==> src/rtl/config_frame_writer.sv <==
// Configuration frame loader for one fabric column: sync detect, header decode,
// NumRows-word frame assembly and a registered one-hot frame strobe.
module config_frame_writer #(
  parameter int                         MaxFramesPerCol = 20,
  parameter int                         FrameBitsPerRow = 32,
  parameter int                         NumRows         = 4,
  parameter logic [FrameBitsPerRow-1:0] SyncWord        = 32'hFAB0_FAB1
) (
  input  logic                                 CLK,
  input  logic                                 resetn,
  input  logic [FrameBitsPerRow-1:0]           s_data,
  input  logic                                 s_valid,
  output logic                                 s_ready,
  output logic [FrameBitsPerRow*NumRows-1:0]   FrameData,
  output logic [MaxFramesPerCol-1:0]           FrameStrobe,
  output logic                                 MODE,
  output logic                                 cfg_done,
  output logic                                 cfg_err
);

  localparam int CntW = (NumRows > 1) ? $clog2(NumRows) : 1;
  localparam int IdxW = (MaxFramesPerCol > 1) ? $clog2(MaxFramesPerCol) : 1;
  localparam logic [CntW-1:0]            LastCnt = CntW'(NumRows - 1);
  localparam logic [FrameBitsPerRow-1:0] EndWord = {FrameBitsPerRow{1'b1}};

  typedef enum logic [1:0] {
    ST_IDLE   = 2'd0,
    ST_HDR    = 2'd1,
    ST_DATA   = 2'd2,
    ST_STROBE = 2'd3
  } state_t;

  state_t                             r_state;
  state_t                             w_next_state;
  logic [CntW-1:0]                    r_cnt;
  logic [CntW-1:0]                    w_next_cnt;
  logic [IdxW-1:0]                    r_idx;
  logic [IdxW-1:0]                    w_next_idx;
  logic                               r_mode;
  logic                               w_next_mode;
  logic                               r_err;
  logic                               w_next_err;
  logic                               r_done;
  logic                               w_next_done;
  logic                               r_s_ready;
  logic [MaxFramesPerCol-1:0]         r_strobe;
  logic [MaxFramesPerCol-1:0]         w_next_strobe;
  logic [FrameBitsPerRow*NumRows-1:0] r_frame_data;
  logic                               w_wr_en;
  logic                               w_accept;
  logic                               w_is_hdr;

  assign w_accept = s_valid && r_s_ready;
  // A header carries only a frame index in its low byte; every other bit must be zero.
  assign w_is_hdr = (s_data[FrameBitsPerRow-1:8] == {(FrameBitsPerRow-8){1'b0}}) &&
                    (s_data[7:0] < 8'(MaxFramesPerCol));

  // State register.
  always_ff @(posedge CLK or negedge resetn) begin
    if (!resetn) begin
      r_state <= ST_IDLE;
    end else begin
      r_state <= w_next_state;
    end
  end

  // Next-state and next-value decode for the control registers.
  always_comb begin
    w_next_state = r_state;
    w_next_cnt   = r_cnt;
    w_next_idx   = r_idx;
    w_next_mode  = r_mode;
    w_next_err   = r_err;
    w_next_done  = 1'b0;
    w_wr_en      = 1'b0;
    case (r_state)
      ST_IDLE: begin
        if (w_accept && (s_data == SyncWord)) begin
          w_next_state = ST_HDR;
          w_next_mode  = 1'b1;
          w_next_err   = 1'b0;
        end else begin
          w_next_state = ST_IDLE;
        end
      end
      ST_HDR: begin
        if (!w_accept) begin
          w_next_state = ST_HDR;
        end else if (s_data == EndWord) begin
          w_next_state = ST_IDLE;
          w_next_mode  = 1'b0;
          w_next_done  = 1'b1;
        end else if (s_data == SyncWord) begin
          w_next_state = ST_HDR;
        end else if (w_is_hdr) begin
          w_next_state = ST_DATA;
          w_next_idx   = s_data[IdxW-1:0];
          w_next_cnt   = {CntW{1'b0}};
        end else begin
          // Bad header: abort to IDLE but stay in configuration mode.
          w_next_state = ST_IDLE;
          w_next_err   = 1'b1;
        end
      end
      ST_DATA: begin
        if (!w_accept) begin
          w_next_state = ST_DATA;
        end else if (r_cnt == LastCnt) begin
          w_wr_en      = 1'b1;
          w_next_state = ST_STROBE;
          w_next_cnt   = {CntW{1'b0}};
        end else begin
          w_wr_en      = 1'b1;
          w_next_cnt   = r_cnt + CntW'(1);
        end
      end
      ST_STROBE: begin
        w_next_state = ST_HDR;
      end
      default: begin
        w_next_state = ST_IDLE;
      end
    endcase
  end

  // One-hot strobe is computed for the cycle the FSM sits in STROBE.
  always_comb begin
    w_next_strobe = {MaxFramesPerCol{1'b0}};
    if (w_next_state == ST_STROBE) begin
      w_next_strobe[r_idx] = 1'b1;
    end else begin
      w_next_strobe = {MaxFramesPerCol{1'b0}};
    end
  end

  // Control registers and registered outputs.
  always_ff @(posedge CLK or negedge resetn) begin
    if (!resetn) begin
      r_cnt     <= {CntW{1'b0}};
      r_idx     <= {IdxW{1'b0}};
      r_mode    <= 1'b0;
      r_err     <= 1'b0;
      r_done    <= 1'b0;
      r_s_ready <= 1'b1;
      r_strobe  <= {MaxFramesPerCol{1'b0}};
    end else begin
      r_cnt     <= w_next_cnt;
      r_idx     <= w_next_idx;
      r_mode    <= w_next_mode;
      r_err     <= w_next_err;
      r_done    <= w_next_done;
      r_s_ready <= (w_next_state != ST_STROBE);
      r_strobe  <= w_next_strobe;
    end
  end

  // Frame assembly: only the slice addressed by the word counter is rewritten.
  always_ff @(posedge CLK or negedge resetn) begin
    if (!resetn) begin
      r_frame_data <= {(FrameBitsPerRow*NumRows){1'b0}};
    end else begin
      for (int k = 0; k < NumRows; k++) begin
        if (w_wr_en && (r_cnt == CntW'(k))) begin
          r_frame_data[k*FrameBitsPerRow +: FrameBitsPerRow] <= s_data;
        end
      end
    end
  end

  assign s_ready     = r_s_ready;
  assign FrameData   = r_frame_data;
  assign FrameStrobe = r_strobe;
  assign MODE        = r_mode;
  assign cfg_done    = r_done;
  assign cfg_err     = r_err;

endmodule
==> config.mk <==
export PLATFORM = ihp-sg13g2
export DESIGN_NAME = config_frame_writer
export DESIGN_NICKNAME = d
export VERILOG_FILES = /design/src/rtl/config_frame_writer.sv
export SDC_FILE = /design/constraint.sdc
export NUM_CORES = 1
export LEC_CHECK = 0
export BUFFER_PORTS_ARGS = -buffer_cell sg13g2_buf_2
export CAP_MARGIN = 20
export CORE_MARGIN = 25
export CORE_UTILIZATION = 56
export DETAILED_ROUTE_END_ITERATION = 8
export GPL_ROUTABILITY_DRIVEN = 1
export PLACE_DENSITY_LB_ADDON = 0.12
export REMOVE_ABC_BUFFERS = 1
export SYNTH_ARGS = -nofsm -noshare
export SYNTH_HDL_FRONTEND = slang
export SYNTH_SLANG_ARGS = --single-unit
==> constraint.sdc <==
create_clock -name CLK -period 2.45 [get_ports CLK]
set_clock_uncertainty 0.15 [all_clocks]
set_input_delay 0.1225 -clock CLK [delete_from_list [all_inputs] [get_ports CLK]]
set_output_delay 0.1225 -clock CLK [all_outputs]
set_load 0.02 [all_outputs]
==> flow_metrics.env, run 1 <==
export IMPL_clock_root_buffer="buf_8"
export IMPL_cts_buffer_depth=3
export IMPL_cts_made_buffers=49
export IMPL_tightest_slew_ns=0.602
export IMPL_crit_type="primary input to flop"
export IMPL_end_kind="flop"
export IMPL_fmax_ghz=0.551
export IMPL_yosysTopAreaCellShare_pct=68.8
export IMPL_taps=0
export IMPL_grt_pass1_wl_um=38500
export IMPL_crit_fanout=8
export IMPL_final_nets=743
export IMPL_violations="max-fanout violations"
export IMPL_cts_tree="built"
export IMPL_clkLatencyLatePin_ns=0.36
export IMPL_hold_violations=0
export IMPL_synth_area_top_cells="dfrbpq_1 69%, mux2_1 20%, mux2_2 1.4%"
export IMPL_routedWlPerCell_um=36.8
export IMPL_routed_wl_um=26000
export IMPL_die_x_um=193
export IMPL_cp_data_arrival_time_ns=1.90
export IMPL_dieHeight_um=193
export IMPL_ys_ff_latch=161
export IMPL_slew_violations=0
export IMPL_setup_violations=0
export IMPL_dpl_cell_count=624
export IMPL_dp_hpwl_um=19600
export IMPL_ys_seq_area_share_pct=68.8
export IMPL_multi_input_area_um2=3290
export IMPL_ir_drop_mv=2.91
export IMPL_port_buffers=186
export IMPL_core_um2=19900
export IMPL_die_area_um2=37300
export IMPL_vias=4338
export IMPL_htreeDepth=5
export IMPL_yosys_warnings=1
export IMPL_antenna_found_initial=0
export IMPL_hold_path_class="primary input to asynchronous set/reset pin"
export IMPL_diodes=0
export IMPL_crit_path_start_kind="primary input"
export IMPL_syn2layout_area_growth_pct=33.6
export IMPL_ys_top_cells_by_count="161 x dfrbpq_1, 124 x mux2_1, 21 x nor2_1, 11 x nor3_1"
export IMPL_drc=0
export IMPL_synth_cell_types=24
export IMPL_grt_max_degree=17
export IMPL_ant_nets=0
export IMPL_status="finished with violations"
export IMPL_drv_fanout=1
export IMPL_gp_congestion=0.590
export IMPL_via_per_inst=6.14
export IMPL_regArea_um2=7890
export IMPL_synth_most_common_cell="dfrbpq_1"
export IMPL_finalCriticalPeriod_ns=1.82
export IMPL_initial_utilization_pct=57.5
export IMPL_yosysTopAreaCell="dfrbpq_1"
export IMPL_power_density_nw_per_um2=428
export IMPL_setup_tns_ns=0
export IMPL_cts_resized=0
export IMPL_rsz0062_at_grt="false"
export IMPL_max_slew_margin_rel_pct=76.0
export IMPL_synthCells=411
export IMPL_final_layout_size_suffix_gt1_share_pct=35.2
export IMPL_clk_pin_slew_worst_paths_ns=0.03
export IMPL_crit_path_max_incr_delay_ns=0.40
export IMPL_p_leak_nw=430
export IMPL_grt_pass1_vias=4898
export IMPL_netlist_area_um2=11500
export IMPL_drtIter0Drc=245
export IMPL_worstPathRequired_ns=2.54
export IMPL_num_rows=37
export IMPL_cap_violations=0
export IMPL_path_cells="dlygate4sd3_1, buf_2, nand2b_1, nor3_1, nor2b_1, buf_1, mux2_1"
export IMPL_stdcell_count=707
export IMPL_synth_ff_type="dfrbpq_1"
export IMPL_first_pass_iters=4
export IMPL_nFillCells=743
export IMPL_cp_startpoint="s_valid"
export IMPL_r2r_start="s_ready"
export IMPL_cts_sinks=161
export IMPL_ios=187
export IMPL_syn_area_per_cell_um2=27.9
export IMPL_grt_overflow_total=0
export IMPL_fin_crit_sh_pct=74.1
export IMPL_cp_slowest_cell="nor2b_1"
export IMPL_grt_total_usage_pct=9.40
-- cells in the final DEF, fill, tap and decap left out --
cell / count
o21ai_1: 7
nand4_1: 6
nand3_1: 9
mux2_1: 124
and4_1: 3
and3_1: 1
dlygate4sd3_1: 33
nand3b_1: 1
mux2_2: 8
nor4_1: 3
nand2b_1: 8
nor3_1: 11
inv_1: 6
buf_2: 187
dfrbpq_1: 161
buf_8: 33
or4_1: 2
a21o_1: 3
buf_16: 16
nor2_1: 21
nor4_2: 5
a21oi_1: 1
nand2_1: 6
nor2b_1: 2
buf_1: 50
-- cell families after synthesis --
kind of cell,count (synthesis),share of synthesized area [%]
and+or+nand+nor,78,6.74
muxes,132,21.0
buffers and inverters,29,2.45
DFF,161,68.8
AOI/OAI and AO/OA,11,0.966
-- final timing paths --
path | end | cells past startpoint | slack [ns]
max | FrameData[15] | 7 | 0.63
max in group asynchronous | FrameData[87] | 4 | 1.54
min reg2reg | MODE | 2 | 0.15
min | FrameData[40] | 2 | 0.01
max reg2reg | FrameData[15] | 5 | 0.64
min in group CLK | MODE | 2 | 0.15
-- metrics by stage --
step | power (mW) | cell area, um2 | hold slack [ns] | util, % | setup slack, ns
2_1_floorplan | 3.65 | 11200 | 0.0681 | - | 0.0776
3_3_place_gp | 3.76 | 13300 | 0.134 | 66.5 | 0.760
3_5_place_dp | 3.77 | 13300 | 0.146 | 66.5 | 0.643
4_1_cts | 6.58 | 15300 | 0.00341 | 76.8 | 0.614
5_1_grt | 6.71 | 15300 | 0.00320 | 76.8 | 0.469
6_report | 6.56 | 15300 | 0.0112 | 76.8 | 0.634
-- registers in the layout, summed over array words and instances (netlist names) --
name / count
s_ready: 1
r_idx: 5
cfg_done: 1
FrameStrobe: 20
r_cnt: 2
cfg_err: 1
MODE: 1
r_state: 2
FrameData: 128
-- final cells by class --
cell class                      count  area share [%]
Clock inverter                      1          0.0355
Inverter                            5           0.178
Timing Repair Buffer              270            17.0
Clock buffer                       49            9.82
Multi-Input combinational cell    221            21.5
Sequential cell                   161            51.5
-- layer usage --
layer	vias to the layer above	wire length [um]	track usage [%]
Metal1	2179	-	-
Metal2	2094	13500	22.8
Metal3	65	12100	15.5
Metal4	0	477	0.0967
Metal5	-	0	0
-- worst max-delay path: cells and delay by family --
kind | cells | cell delay [ns]
multiplexers | 1 | 0.22
AND/OR/NAND/NOR | 3 | 0.81
buffers and inverters | 3 | 0.74
-- where the power goes --
group	internal [mW]	switching (mW)	total, mW
registers	3.58	0.0105	3.59
clock network	1.93	0.850	2.78
logic	0.0777	0.106	0.184
-- repair_timing --
action	4_1_cts	5_1_grt
hold buffers	33	0
setup buffers	0	0
hold endpoints to repair	137	0
endpoints found under the setup margin	0	0
No activity file was read; power rests on OpenSTA's default activity.
==> inputs of run 2 (changes only) <==
Settings changed: CORE_UTILIZATION 56 to 52.
Clock period 2.45 ns to 1.8 ns, I/O delays scaled along.
==> run 2 against run 1 <==
  * The run still ends with max-fanout violations unresolved
  * Setup slack got worse by 0.43 ns
  * Sequential share of layout area decreased by 0.24 points
  * Sequential cell count unchanged
==> flow_metrics.env, run 2 (synthesized netlist as in run 1, its figures left out) <==
export IMPL_gp_congestion=0.584
export IMPL_via_per_inst=5.98
export IMPL_first_pass_iters=4
export IMPL_setup_violations=0
export IMPL_hold_path_class="flop to flop"
export IMPL_final_common_cell="buf_2"
export IMPL_crit_path_start_kind="primary input"
export IMPL_use_metal3_pct=15.0
export IMPL_mostFrequentLayoutCells="193 x buf_2, 161 x dfrbpq_1, 124 x mux2_1, 44 x buf_1, 34 x dlygate4sd3_1"
export IMPL_initial_utilization_pct=54.0
export IMPL_cts_tree="built"
export IMPL_vias=4250
export IMPL_clk_pin_slew_worst_paths_ns=0.03
export IMPL_die_area_um2=39400
export IMPL_cts_sinks=161
export IMPL_top_usage_layer="Metal2"
export IMPL_p_leak_nw=512
export IMPL_cts_buffer_depth=3
export IMPL_power_mw=8.92
export IMPL_path_cells="dlygate4sd3_1, buf_2, nor4_1, nand3_1, nor4_2, o21ai_1, a21o_1"
export IMPL_crit_path_max_incr_delay_ns=0.38
export IMPL_ir_drop_mv=34.5
export IMPL_htreeDepth=5
export IMPL_ant_nets=0
export IMPL_rsz0062_at_grt="false"
export IMPL_final_nets=747
export IMPL_ios=187
export IMPL_drv_fanout=1
export IMPL_status="finished with violations"
export IMPL_final_layout_size_suffix_gt1_share_pct=36.3
export IMPL_core_um2=21200
export IMPL_diodes=0
export IMPL_port_buffers=186
export IMPL_metal2_usage_pct=20.6
export IMPL_use_metal4_pct=0.0676
export IMPL_drtIter0Drc=214
export IMPL_path_delay_family="simple AND/OR/NAND/NOR gates"
export IMPL_largest_reg_flops=128
export IMPL_fin_crit_sh_pct=88.7
export IMPL_power_density_nw_per_um2=580
export IMPL_reg2reg_depth=7
export IMPL_slew_violations=0
export IMPL_max_slew_margin_rel_pct=82.7
export IMPL_grt_pass1_vias=4729
export IMPL_dp_hpwl_um=19900
export IMPL_syn2layout_area_growth_pct=34.2
export IMPL_grt_pass1_wl_um=37800
export IMPL_path_depth=7
export IMPL_dieHeight_um=198
export IMPL_crit_type="primary input to flop"
export IMPL_whs_path_depth=2
export IMPL_path_buf_inv=2
export IMPL_grt_max_degree=17
export IMPL_cap_violations=0
export IMPL_grt_overflow_total=0
export IMPL_num_rows=38
export IMPL_routed_wl_um=25800
export IMPL_cts_setup_buffers=0
export IMPL_cp_slowest_cell="nor4_2"
export IMPL_grt_total_usage_pct=8.78
export IMPL_worstPathRequired_ns=1.90
export IMPL_die_x_um=198
export IMPL_tightest_slew_ns=0.433
export IMPL_hold_violations=0
export IMPL_finalCriticalPeriod_ns=1.60
export IMPL_fmax_ghz=0.626
export IMPL_cp_data_arrival_time_ns=1.70
export IMPL_violations="max-fanout violations"
export IMPL_end_kind="flop"
export IMPL_clock_root_buffer="buf_8"
export IMPL_drc=0
export IMPL_routedWlPerCell_um=36.3
export IMPL_clkLatencyLatePin_ns=0.36
export IMPL_taps=0
export IMPL_setup_tns_ns=0
export IMPL_crit_fanout=8
export IMPL_antenna_found_initial=0
export IMPL_cts_made_buffers=49
-- run 2: repair_timing --
item | CTS | global route
hold buffers | 34 | 0
resized for setup | 0 | 0
endpoints found under the hold margin | 141 | 0
-- run 2: worst reg2reg max path, stage delays in order (launching register included) --
cell      delay (ns)
dfrbpq_1        0.24
nand2b_1        0.12
nor2_1          0.10
nand3_1         0.19
buf_2           0.18
buf_2           0.15
buf_1           0.16
mux2_1          0.16
-- run 2: path summary, 6_finish.rpt --
check                           startpoint             end  slack, ns
worst max-delay path             s_data[7]        r_cnt[0]       0.20
worst min-delay path               cfg_err         cfg_err       0.15
worst max register to register  r_state[1]  FrameData[112]       0.23
worst min register to register     cfg_err         cfg_err       0.15
max in group asynchronous           resetn   FrameData[73]       0.69
min in group asynchronous           resetn   FrameData[24]       0.22
-- run 2: final cells by class --
| class | instances | area (um2) |
|---|---|---|
| fill | 840 | 5850 |
| sequential | 161 | 7890 |
| inverter | 5 | 27.2 |
| multi-input combinational | 221 | 3290 |
| clock inverter | 1 | 5.44 |
| timing repair buffer | 274 | 2670 |
| clock buffer | 49 | 1500 |
-- run 2: report_power, final --
| group | switching [mW] | internal [mW] | total [mW] |
|---|---|---|---|
| registers | 0.0152 | 4.87 | 4.88 |
| clock network | 1.16 | 2.63 | 3.79 |
| logic | 0.143 | 0.108 | 0.251 |
| total | 1.31 | 7.61 | 8.92 |
-- run 2: through the flow --
stage / hold slack, ns / util [%] / std cells / area, um2 / setup WS [ns]
floorplan: 0.0356 / - / 387 / 11200 / -0.572
global placement: 0.145 / 62.7 / 627 / 13300 / 0.203
detailed placement: 0.143 / 62.7 / 627 / 13300 / 0.207
CTS: 0.150 / 72.5 / 711 / 15400 / 0.203
global route: 0.167 / 72.5 / 711 / 15400 / 0.0989
finish: 0.151 / 72.5 / 711 / 15400 / 0.203
-- run 2: layer usage --
metal   vias to the layer above  part of all wire, %  routed length [um]
Metal3                       53                   48               12500
Metal4                        0                  1.0                 270
Metal1                     2196                    -                   -
Metal5                        -                    0                   0
Metal2                     2001                   50               13000
==> inputs of run 3 (changes only) <==
Settings changed: CORE_UTILIZATION 52 to 35, PLACE_DENSITY set to 0.69, PLACE_DENSITY_LB_ADDON 0.12 to not set.
==> run 3 against run 2 <==
  * The flow still finishes with violations (max-fanout violations)
  * Maximum frequency is 0.72% higher
  * Highest routed layer unchanged
  * Via count is 2.0% higher
  * Combinational power is 3% higher
  * Critical path depth is 1 lower
  * Clock power hardly changed
  * Largest power group unchanged
  * Sequential power hardly changed
  * Non-clock buffer count is 2 higher
  * Cell count is 0.28% higher
  * Register-to-register slack worse by 0.02 ns
==> flow_metrics.env, run 3 (synthesized netlist as in run 1, its figures left out) <==
export IMPL_cts_buffer_depth=3
export IMPL_power_density_nw_per_um2=581
export IMPL_cap_violations=0
export IMPL_first_pass_iters=4
export IMPL_cts_sinks=161
export IMPL_core_um2=32100
export IMPL_final_common_cell="buf_2"
export IMPL_path_delay_family="simple AND/OR/NAND/NOR gates"
export IMPL_power_mw=8.96
export IMPL_largest_reg_flops=128
export IMPL_grt_total_usage_pct=6.68
export IMPL_dp_hpwl_um=21100
export IMPL_end_kind="flop"
export IMPL_slew_violations=0
export IMPL_crit_path_start_kind="flop"
export IMPL_crit_top_cell="buf_1"
export IMPL_die_area_um2=53300
export IMPL_holdWs_ns=0.161
export IMPL_drv_fanout=1
export IMPL_diodes=0
export IMPL_dieHeight_um=231
export IMPL_gp_congestion=0.560
export IMPL_setup_violations=0
export IMPL_grt_max_degree=17
export IMPL_hold_violations=0
export IMPL_path_cells="nand2b_1, nor2_1, nand3_1, buf_1, buf_1, mux2_1"
export IMPL_syn2layout_area_growth_pct=34.5
export IMPL_drtIter0Drc=219
export IMPL_hold_path_class="flop to flop"
export IMPL_ios=187
export IMPL_top_usage_layer="Metal2"
export IMPL_violations="max-fanout violations"
export IMPL_ant_nets=0
export IMPL_nFillCells=1732
export IMPL_worstPathRequired_ns=1.89
export IMPL_max_slew_margin_rel_pct=89.3
export IMPL_cts_made_buffers=49
export IMPL_use_metal4_pct=0
export IMPL_grt_overflow_total=0
export IMPL_finalCriticalPeriod_ns=1.59
export IMPL_p_leak_nw=1180
export IMPL_ir_drop_mv=3.83
export IMPL_use_metal3_pct=11.2
export IMPL_status="finished with violations"
export IMPL_crit_type="flop to flop"
export IMPL_routed_wl_um=27200
export IMPL_final_nets=749
export IMPL_cp_data_arrival_time_ns=1.68
export IMPL_antenna_found_initial=0
export IMPL_num_rows=47
export IMPL_crit_path_max_incr_delay_ns=0.25
export IMPL_mostFrequentLayoutCells="198 x buf_2, 161 x dfrbpq_1, 124 x mux2_1, 43 x buf_1"
export IMPL_taps=0
export IMPL_vias=4334
export IMPL_routedWlPerCell_um=38.1
export IMPL_path_buf_inv=2
export IMPL_via_per_inst=6.08
export IMPL_die_x_um=231
export IMPL_rsz0062_at_grt="false"
export IMPL_grt_pass1_wl_um=39600
export IMPL_initial_utilization_pct=35.7
export IMPL_fin_crit_sh_pct=88.1
export IMPL_cts_tree="built"
export IMPL_clock_root_buffer="buf_8"
export IMPL_tightest_slew_ns=0.267
export IMPL_cp_slowest_cell="dfrbpq_1"
export IMPL_final_layout_size_suffix_gt1_share_pct=37.0
export IMPL_htreeDepth=5
export IMPL_drc=0
export IMPL_clk_pin_slew_worst_paths_ns=0.03
export IMPL_fmax_ghz=0.631
export IMPL_metal2_usage_pct=16.0
export IMPL_grt_pass1_vias=4858
export IMPL_clkLatencyLatePin_ns=0.38
export IMPL_port_buffers=186
export IMPL_crit_fanout=7
## run 3: changes by cell type in the layout (fill, tap and decap cells not counted)
cell     change
nor3_1       -1
nor2b_2      +1
buf_1        -1
nor3_2       +1
buf_8        +1
buf_4        -3
nand2_2      +1
nand2_1      -1
nor2b_1      -1
buf_2        +5
## run 3: final timing paths
kind / from / to / slack, ns / cells after the start
min in group asynchronous: resetn / FrameData[41] / 0.31 / 3
max in group asynchronous: resetn / FrameData[67] / 0.67 / 5
setup / recovery: r_state[1] / FrameData[113] / 0.21 / 6
hold reg to reg: r_idx[1] / FrameStrobe[8] / 0.16 / 1
setup reg to reg: r_state[1] / FrameData[113] / 0.21 / 6
hold / removal: r_idx[1] / FrameStrobe[8] / 0.16 / 1
## run 3: what timing repair did
action	4_1_cts	5_1_grt
setup endpoints to repair	0	30
hold endpoints to repair	140	0
setup buffers	0	0
resized for setup	0	3
hold buffers	34	0
## run 3: layout make-up
| class | count | area, um2 | area share [%] |
|---|---|---|---|
| clock buffer | 49 | 1500 | 9.76 |
| inverter | 5 | 27.2 | 0.177 |
| clock inverter | 1 | 5.44 | 0.0353 |
| multi-input combinational | 221 | 3310 | 21.5 |
| sequential | 161 | 7890 | 51.2 |
| timing repair buffer | 276 | 2690 | 17.4 |
## run 3: stage by stage
| step | cell area (um2) | TNS [ns] | cells | utilization, % | worst slack (ns) |
|---|---|---|---|---|---|
| after CTS | 15400 | 0 | 713 | 48.0 | 0.112 |
| final | 15400 | 0 | 713 | 48.1 | 0.214 |
| after detailed placement | 13300 | 0 | 629 | 41.6 | 0.145 |
| after global routing | 15400 | 0 | 713 | 48.1 | 0.0144 |
| after floorplan | 11200 | -41.36 | 387 | - | -0.572 |
| after global placement | 13300 | 0 | 629 | 41.6 | 0.212 |
## run 3: routing by layer
layer | up-vias | wire, um
Metal1 | 2195 | -
Metal5 | - | 0
Metal3 | 29 | 12600
Metal4 | 0 | 189
Metal2 | 2110 | 14400
## run 3: report_power, final
| part | total (mW) | internal [mW] | switching [mW] |
|---|---|---|---|
| logic | 0.258 | 0.110 | 0.147 |
| clock network | 3.82 | 2.64 | 1.18 |
| registers | 4.88 | 4.87 | 0.0136 |
| total | 8.96 | 7.61 | 1.34 |
